## src/rtl/mips_ctrl_pkg.sv

```systemverilog
// mips_ctrl_pkg: shared state, instruction-class and datapath-select encodings for the MIPS control path
package mips_ctrl_pkg;
  typedef enum logic [3:0] {
    S_FETCH, S_DECODE, S_MEMADR, S_MEMRD, S_MEMWB, S_MEMWR, S_RTEXE,
    S_ALUWB, S_IEXE, S_IWB, S_BRANCH, S_JUMP, S_JAL, S_JR
  } state_t;
  typedef enum logic [3:0] {
    C_NONE, C_LW, C_SW, C_RT, C_BEQ, C_BNE, C_ADDI, C_ORI, C_LUI,
    C_J, C_JAL, C_JR, C_NOP, C_ILL
  } cls_t;
  localparam logic [5:0] OP_RTYPE = 6'b000000;
  localparam logic [5:0] OP_J     = 6'b000010;
  localparam logic [5:0] OP_JAL   = 6'b000011;
  localparam logic [5:0] OP_BEQ   = 6'b000100;
  localparam logic [5:0] OP_BNE   = 6'b000101;
  localparam logic [5:0] OP_ADDI  = 6'b001000;
  localparam logic [5:0] OP_ADDIU = 6'b001001;
  localparam logic [5:0] OP_ORI   = 6'b001101;
  localparam logic [5:0] OP_LUI   = 6'b001111;
  localparam logic [5:0] OP_LW    = 6'b100011;
  localparam logic [5:0] OP_SW    = 6'b101011;
  localparam logic [5:0] FN_JR    = 6'b001000;
  localparam logic [1:0] SRCB_B    = 2'b00;
  localparam logic [1:0] SRCB_4    = 2'b01;
  localparam logic [1:0] SRCB_IMM  = 2'b10;
  localparam logic [1:0] SRCB_IMM2 = 2'b11;
  localparam logic [1:0] PC_ALU    = 2'b00;
  localparam logic [1:0] PC_ALUOUT = 2'b01;
  localparam logic [1:0] PC_JUMP   = 2'b10;
  localparam logic [1:0] PC_RS     = 2'b11;
  localparam logic [1:0] ALU_ADD   = 2'b00;
  localparam logic [1:0] ALU_SUB   = 2'b01;
  localparam logic [1:0] ALU_FUNCT = 2'b10;
  localparam logic [1:0] ALU_OR    = 2'b11;
endpackage

```

## src/rtl/mc_opclass.sv

```systemverilog
// mc_opclass: classifies op/funct/isnop into an instruction class; anything unsupported is illegal
module mc_opclass import mips_ctrl_pkg::*; #(
  parameter int HAS_JR = 1
) (
  input  logic [5:0] op,
  input  logic [5:0] funct,
  input  logic       isnop,
  output cls_t       cls,
  output logic       illegal
);
  always_comb begin
    cls = C_ILL;
    if (isnop) cls = C_NOP;
    else
      case (op)
        OP_RTYPE:          cls = (HAS_JR != 0 && funct == FN_JR) ? C_JR : C_RT;
        OP_LW:             cls = C_LW;
        OP_SW:             cls = C_SW;
        OP_BEQ:            cls = C_BEQ;
        OP_BNE:            cls = C_BNE;
        OP_ADDI, OP_ADDIU: cls = C_ADDI;
        OP_ORI:            cls = C_ORI;
        OP_LUI:            cls = C_LUI;
        OP_J:              cls = C_J;
        OP_JAL:            cls = C_JAL;
        default:           cls = C_ILL;
      endcase
  end
  assign illegal = cls == C_ILL;
endmodule

```

## src/rtl/mc_maindec.sv

```systemverilog
// mc_maindec: multicycle MIPS main control FSM with memory-ready handshake and retired-instruction counter
module mc_maindec import mips_ctrl_pkg::*; #(
  parameter int MEM_WAIT = 1,
  parameter int CNT_W    = 32,
  parameter int HAS_JR   = 1
) (
  input  logic             clk,
  input  logic             reset,
  input  logic [5:0]       op,
  input  logic [5:0]       funct,
  input  logic             isnop,
  input  logic             memready,
  output logic             pcwrite,
  output logic             pcwritecond,
  output logic             irwrite,
  output logic             regwrite,
  output logic             memread,
  output logic             memwrite,
  output logic             iord,
  output logic             memtoreg,
  output logic             regdst,
  output logic             alusrca,
  output logic             signext,
  output logic             shiftl16,
  output logic             link,
  output logic             nez,
  output logic [1:0]       alusrcb,
  output logic [1:0]       pcsrc,
  output logic [1:0]       aluop,
  output logic             illegal,
  output logic [3:0]       state,
  output logic [CNT_W-1:0] instret
);
  state_t           state_q, state_d;
  cls_t             cls_q, cls_d, dec_cls;
  logic             dec_ill, rdy;
  logic [CNT_W-1:0] instret_q, instret_d;

  mc_opclass #(.HAS_JR(HAS_JR)) u_opclass (
    .op(op), .funct(funct), .isnop(isnop), .cls(dec_cls), .illegal(dec_ill)
  );

  assign rdy = MEM_WAIT == 0 || memready;

  always_comb begin
    state_d = state_q;
    case (state_q)
      S_FETCH:  state_d = rdy ? S_DECODE : S_FETCH;
      S_DECODE:
        case (dec_cls)
          C_LW, C_SW:           state_d = S_MEMADR;
          C_RT:                 state_d = S_RTEXE;
          C_BEQ, C_BNE:         state_d = S_BRANCH;
          C_ADDI, C_ORI, C_LUI: state_d = S_IEXE;
          C_J:                  state_d = S_JUMP;
          C_JAL:                state_d = S_JAL;
          C_JR:                 state_d = S_JR;
          default:              state_d = S_FETCH;
        endcase
      S_MEMADR: state_d = cls_q == C_LW ? S_MEMRD : S_MEMWR;
      S_MEMRD:  state_d = rdy ? S_MEMWB : S_MEMRD;
      S_MEMWR:  state_d = rdy ? S_FETCH : S_MEMWR;
      S_RTEXE:  state_d = S_ALUWB;
      S_IEXE:   state_d = S_IWB;
      default:  state_d = S_FETCH;
    endcase
    cls_d     = state_q == S_DECODE ? dec_cls : cls_q;
    instret_d = instret_q + CNT_W'(state_d == S_FETCH && state_q != S_FETCH);
  end

  always_ff @(posedge clk) begin
    if (reset) begin
      state_q   <= S_FETCH;
      cls_q     <= C_NONE;
      instret_q <= '0;
    end else begin
      state_q   <= state_d;
      cls_q     <= cls_d;
      instret_q <= instret_d;
    end
  end

  // Strobes are killed combinationally by reset so an in-flight store never completes
  assign memread     = !reset && state_q inside {S_FETCH, S_MEMRD};
  assign memwrite    = !reset && state_q == S_MEMWR;
  assign irwrite     = !reset && state_q == S_FETCH && rdy;
  assign pcwrite     = !reset && ((state_q == S_FETCH && rdy) || state_q inside {S_JUMP, S_JAL, S_JR});
  assign pcwritecond = !reset && state_q == S_BRANCH;
  assign regwrite    = !reset && state_q inside {S_MEMWB, S_ALUWB, S_IWB, S_JAL};
  assign iord        = state_q inside {S_MEMRD, S_MEMWR};
  assign memtoreg    = state_q == S_MEMWB;
  assign regdst      = state_q == S_ALUWB;
  assign alusrca     = state_q inside {S_MEMADR, S_RTEXE, S_IEXE, S_BRANCH};
  assign signext     = state_q inside {S_DECODE, S_MEMADR} || (state_q == S_IEXE && cls_q == C_ADDI);
  assign shiftl16    = state_q == S_IEXE && cls_q == C_LUI;
  assign link        = state_q == S_JAL;
  assign nez         = state_q == S_BRANCH && cls_q == C_BNE;
  assign alusrcb     = state_q == S_FETCH ? SRCB_4 : state_q == S_DECODE ? SRCB_IMM2 :
                       state_q inside {S_MEMADR, S_IEXE} ? SRCB_IMM : SRCB_B;
  assign pcsrc       = state_q == S_BRANCH ? PC_ALUOUT : state_q inside {S_JUMP, S_JAL} ? PC_JUMP :
                       state_q == S_JR ? PC_RS : PC_ALU;
  assign aluop       = state_q == S_RTEXE ? ALU_FUNCT : state_q == S_BRANCH ? ALU_SUB :
                       (state_q == S_IEXE && cls_q inside {C_ORI, C_LUI}) ? ALU_OR : ALU_ADD;
  assign illegal     = !reset && state_q == S_DECODE && dec_ill;
  assign state       = state_q;
  assign instret     = instret_q;
endmodule
```

## config.mk

```make
export PLATFORM = asap7
export DESIGN_NAME = mc_maindec
export DESIGN_NICKNAME = d
export VERILOG_FILES = /design/src/rtl/mips_ctrl_pkg.sv /design/src/rtl/mc_opclass.sv /design/src/rtl/mc_maindec.sv
export SDC_FILE = /design/constraint.sdc
export NUM_CORES = 1
export LEC_CHECK = 0
export BUFFER_PORTS_ARGS = -buffer_cell BUFx4_ASAP7_75t_R
export CAP_MARGIN = 20
export CORE_MARGIN = 0.5
export CORE_UTILIZATION = 60
export CORNER = TC
export CTS_CLUSTER_DIAMETER = 15
export DETAILED_ROUTE_END_ITERATION = 8
export PLACE_DENSITY = 0.88
export SLEW_MARGIN = 0
export SYNTH_ARGS = -nofsm -noshare
export SYNTH_HDL_FRONTEND = slang
export SYNTH_SLANG_ARGS = --single-unit
```

## constraint.sdc

```tcl
# times in ps, capacitances in fF
create_clock -name clk -period 540 [get_ports clk]
set_clock_uncertainty 10 [all_clocks]
set_input_delay 81 -clock clk [delete_from_list [all_inputs] [get_ports clk]]
set_output_delay 81 -clock clk [all_outputs]
set_load 5 [all_outputs]
```

==> results.yml, run 1 <==
outcome:
  status: "completed"
finish:
  nNetsFinal: 445
  drive_above_1_share_pct: 38.1
  n_antenna_cell: 0
  multi_input_area_um2: 26.3
  fillCellCount: 377
  finish.utilization_pct: 72.8
  syn_to_final_growth_pct: 19.1
  regArea_um2: 11.7
floorplanning:
  ios: 73
  die_w_um: 9.45
  initial_utilization_pct: 61.1
  die_h_um: 9.45
  rows: 31
  die_area_um2: 89.2
  core-area_um2: 70.1
placement:
  post-place-ws_ps: 68.0
  numPortBuffers: 72
  gp_congestion: 0.533
  place_hpwl_um: 643
synthesis:
  mappedNetlistArea_um2: 42.8
  synth_xor_area_share_pct: 2.62
  syn_nets: 382
  synth-warning-count: 1
  synth_fa_ha_area_share_pct: 0
  synthCells: 366
  synthSimpleGateAreaFrac_pct: 34.1
  synth_comb_area_leader: "simple AND/OR/NAND/NOR gates"
  ys_ff_latch: 40
  ys_seq_area_share_pct: 27.2
  postSynthAreaPerCell_um2: 0.117
  synth_compound_area_share_pct: 24.7
  synthDistinctLibCells: 41
cts:
  cts-root-buf: "BUFx2"
  cts_resized: 0
  clockBufferDepth: 2
  cts_hold_buf: 0
  htreeDepth: 2
  cts_setup_buffers: 0
  clkSinkCount: 40
  clk_pin_slew_worst_paths_ps: 40
  numCtsBuffers: 5
  clkLatencyLatePin_ps: 57
  cts_tree: "built"
worst_setup_path:
  cp-end-kind: "flip-flop"
  path_max_fanout: 28
  required_ps: 585
  r2r_slack_ps: 89
  start_kind: "flip-flop"
  reg2regPathDepth: 8
  path_class: "reg2reg"
  cp.arrival_ps: 496
global_route:
  grt_max_degree: 29
  grt_use_m3_pct: 23.1
  grtUsagem4_pct: 2.60
  grt_pass1_wl_um: 1400
  gr-usage-all-layers_pct: 11.8
  busiest_layer: "M2"
  grt_pass1_vias: 3195
  grt_overflow: 0
  grtUsagem2_pct: 28.2
timing:
  rsz0062_at_grt: "false"
  slew_violations: 0
  setup_ws_ps: 88.9
  tightestPinTransition_ps: 117
  totalNegativeSetupSlack_ps: 0
  fin_crit_ps: 451
  slew-limit-headroom_pct: 63.4
  setup_viol: 0
  timing.fmax_ghz: 2.22
  period_share_pct: 83.5
  hold_viol_final: 0
  holdWs_ps: 44.3
routing:
  drt-total-wl_um: 837
  drtIter0Drc: 97
  first_pass_iters: 4
  ant_nets: 0
  via_per_inst: 7.10
  vias: 3495
  drc: 0
  wl_per_cell_um: 1.70
power_and_ir_drop:
  power_density_nw_per_um2: 3280
  ir_drop_mv: 1.24
  p_leak_nw: 51.7
worst_hold_path:
  min_path_cells: 1
  min_path_type: "reg2reg"
job:
  drv_cap: 0
[layout make-up]
type / count / area share (%)
inverter: 60 / 5.23
multi-input combinational: 244 / 51.6
timing repair buffer: 78 / 15.4
sequential: 40 / 22.9
tap: 62 / 3.55
clock inverter: 3 / 0.543
clock buffer: 5 / 0.715
[flip-flops by register name, indices dropped and copies added (netlist names)]
register,cells
instret,32
cls_q,4
state,4
[logic make-up after synthesis]
family / count (synthesis)
AO/OA/AOI/OAI: 87
AND/OR/NAND/NOR: 150
buffers and inverters: 82
flip-flops: 40
XOR/XNOR: 7
[metrics by stage]
step | area [um2] | power, W | instances
5_1_grt | 51.0 | 0.000172 | 492
6_report | 51.0 | 0.000167 | 492
3_3_place_gp | 50.3 | 0.000126 | 484
4_1_cts | 51.0 | 0.000168 | 492
2_1_floorplan | 42.8 | 0.000119 | 366
3_5_place_dp | 50.3 | 0.000126 | 484
[metal layers]
| layer | routed length (um) | vias up |
|---|---|---|
| M1 | - | 1409 |
| M2 | 323 | 1815 |
| M3 | 410 | 227 |
| M4 | 77 | 44 |
| M5 | 26 | 0 |
| M6 | 0 | 0 |
| M7 | 0 | - |
[cell usage after synthesis, drive strengths merged]
library cell  number  area (um2)
NAND2             19        1.66
AO221              2       0.292
INV               60        2.67
AND3              24        2.25
OAI21              5       0.583
OR5                4       0.467
NOR2              13        1.14
AND2              17        1.49
XNOR2              4       0.642
OA21              19        1.94
AOI22              2       0.292
XOR2               3       0.481
AND4              14        1.43
AOI211            11        1.92
AOI221             2       0.408
OAI22              2       0.292
OR4               17        1.74
OR2               10       0.875
AO31               1       0.233
OA211             15        1.75
BUF               22        2.16
OR3               21        1.85
AO21              18        1.59
NAND3              1       0.160
DFFHQN            40        11.7
NOR3               5       0.802
AOI21              8       0.933
AO22               1       0.131
AND5               5       0.758
OA31               1       0.219
[power by group]
| group | internal, W | leakage, nW | switching (W) |
|---|---|---|---|
| registers | 0.0000885 | 8.78 | 0.00000118 |
| logic | 0.0000148 | 42.2 | 0.0000178 |
| clock network | 0.0000127 | 0.674 | 0.0000324 |
[cells in the final DEF (no fill, tap or decap), types with 8 or more instances in the layout]
master	netlist	final
BUFx4	0	72
INVx1	58	58
DFFHQNx1	40	40
AND3x1	21	21
OR3x1	20	20
NAND2x1	19	19
OA21x2	19	19
AND2x2	17	17
OR4x1	17	17
AO21x1	17	17
OA211x2	15	15
AND4x1	14	14
NOR2x1	13	13
AOI211x1	11	11
OR2x2	10	10
AOI21x1	8	8
[critical path, stage by stage (launching register included)]
cell and delay [ps]:
DFFHQNx1 107, INVx1 56, OR4x1 56, OR3x2 41, OA31x2 33, AND3x1 21, BUFx3 44, AND2x2 43
OA211x2 33
[path summary, 6_finish.rpt]
kind / start / end
worst min register to register: instret[7] / instret[7]
worst max register to register: state[3] / instret[14]
worst max-delay path: state[3] / instret[14]
worst min-delay path: instret[7] / instret[7]
(Power assumes the default switching activity.)
==> inputs of run 2 (changes only) <==
--- a/config.mk
+++ b/config.mk
@@ -8,11 +8,11 @@
 export BUFFER_PORTS_ARGS = -buffer_cell BUFx4_ASAP7_75t_R
 export CAP_MARGIN = 20
 export CORE_MARGIN = 0.5
-export CORE_UTILIZATION = 60
+export CORE_UTILIZATION = 56
 export CORNER = TC
 export CTS_CLUSTER_DIAMETER = 15
 export DETAILED_ROUTE_END_ITERATION = 8
-export PLACE_DENSITY = 0.88
+export PLACE_DENSITY = 0.83
 export SLEW_MARGIN = 0
 export SYNTH_ARGS = -nofsm -noshare
 export SYNTH_HDL_FRONTEND = slang
==> constraint.sdc (replaced) <==
# times in ps, capacitances in fF
create_clock -name clk -period 430 [get_ports clk]
set_clock_uncertainty 10 [all_clocks]
set_input_delay 64.5 -clock clk [delete_from_list [all_inputs] [get_ports clk]]
set_output_delay 64.5 -clock clk [all_outputs]
set_load 5 [all_outputs]
==> run 2 against run 1 <==
  * Critical endpoint is now nez
  * Non-clock buffer count grew 10
  * Register-to-register slack lost 30 ps
  * Critical path type is now reg2out
  * Global-route usage shrank 0.61 points
  * Sequential cell count is the same
  * Die area grew 6.4%
  * First-iteration DRC count shrank 20%
  * Final area grew 1.7%
  * Core utilization shrank 3.8 points
  * Total power grew 23%
==> results.yml, run 2 (same netlist as run 1, synthesis figures left out) <==
global_route:
  gr-usage-all-layers_pct: 11.2
  grt_pass1_wl_um: 1440
  grt_max_degree: 24
  grt_overflow: 0
  grt_pass1_vias: 3401
cts:
  numCtsBuffers: 5
  clkLatencyLatePin_ps: 55
  clkSinkCount: 40
  htreeDepth: 2
  cts_setup_buffers: 0
  cts_hold_buf: 0
  clockBufferDepth: 2
  cts-root-buf: "BUFx2"
  cts_resized: 0
  cts_tree: "built"
  clk_pin_slew_worst_paths_ps: 40
power_and_ir_drop:
  power.total_w: 0.000206
  power_density_nw_per_um2: 3970
  p_leak_nw: 53.3
  ir_drop_mv: 1.44
timing:
  timing.fmax_ghz: 2.45
  period_share_pct: 95.0
  slew-limit-headroom_pct: 63.6
  rsz0062_at_grt: "false"
  totalNegativeSetupSlack_ps: 0
  slew_violations: 0
  tightestPinTransition_ps: 117
  setup_viol: 0
  hold_viol_final: 0
  setup_ws_ps: 21.4
  fin_crit_ps: 409
finish:
  layout_common_cells: "BUFx4, INVx1, DFFHQNx1"
  final_common_cell: "BUFx4"
  syn_to_final_growth_pct: 21.1
  drive_above_1_share_pct: 39.4
  nNetsFinal: 455
  n_antenna_cell: 0
  fillCellCount: 446
  finish.utilization_pct: 69.0
  largest_reg_flops: 32
  design_area_um2: 51.8
routing:
  drt-total-wl_um: 846
  wl_m2_um: 315
  via_per_inst: 6.98
  highest_layer: "M5"
  ant_nets: 0
  vias: 3509
  dr_wl_m4_um: 66
  wl_m3_um: 432
  wl_per_cell_um: 1.68
  first_pass_iters: 4
  drtIter0Drc: 78
  drc: 0
worst_setup_path:
  path_class: "reg2out"
  critical-path-top-delay-family: "buffers and inverters"
  cp-end-kind: "primary output"
  required_ps: 356
  crit_chain: "INVx1 > BUFx3 > OR4x1 > INVx1 > AND5x1 > BUFx4"
  path_buf_inv: 4
  path_max_fanout: 11
  start_kind: "flip-flop"
  cp.arrival_ps: 334
  worst_path_max_delay_cell: "DFFHQNx1"
  crit_top_cell: "INVx1"
  slowest_delay_ps: 88
floorplanning:
  die_h_um: 9.74
  rows: 32
  die_w_um: 9.74
  core-area_um2: 75.1
  ios: 73
  die_area_um2: 94.9
  initial_utilization_pct: 57.0
job:
  drv_cap: 0
placement:
  place_hpwl_um: 681
  numPortBuffers: 72
  gp_congestion: 0.553
  place_area_um2: 51.3
  post-place-ws_ps: 14.1
outcome:
  status: "completed"
worst_hold_path:
  min_path_type: "reg2reg"
-- run 2: cell types whose count changed in the layout (fill, tap and decap cells not counted) --
cell and delta:
BUFx3 +9, INVx5 -2, BUFx6f +1, INVx3 +1
-- run 2: final timing paths --
| check | depth (start not counted) | startpoint | endpoint | slack (ps) |
|---|---|---|---|---|
| max reg2reg | 8 | state[2] | instret[21] | 59 |
| max | 6 | state[2] | nez | 21 |
| min | 1 | instret[7] | instret[7] | 45 |
| min reg2reg | 1 | instret[7] | instret[7] | 45 |
-- run 2: layer usage --
layer | up-vias | track usage (%)
M4 | 54 | 2.45
M1 | 1428 | -
M2 | 1810 | 24.6
M7 | - | 0
M5 | 0 | 3.47
M6 | 0 | 0
M3 | 217 | 23.4
-- run 2: power breakdown --
group	switching (W)	total (W)	internal, W
clock network	0.0000367	0.0000506	0.0000139
logic	0.0000228	0.0000426	0.0000198
registers	0.00000147	0.000113	0.000111
total	0.0000609	0.000206	0.000145
-- run 2: area by class of cell --
class                   instances  area [um2]  share of cell area (%)
flip-flops and latches         40        11.7                    22.5
clock inverters                 2       0.146                   0.281
inverters                      60        2.67                    5.15
repair buffers                 88        8.81                    17.0
clock buffers                   5       0.365                   0.703
multi-input cells             244        26.3                    50.8
well taps                      64        1.87                    3.60
-- run 2: stage by stage --
stage / hold WS (ps) / instances
final: 45.0 / 503
after global routing: 46.4 / 503
after CTS: 45.3 / 503
after detailed placement: 47.1 / 496
after global placement: 46.7 / 496
after floorplan: 44.3 / 366
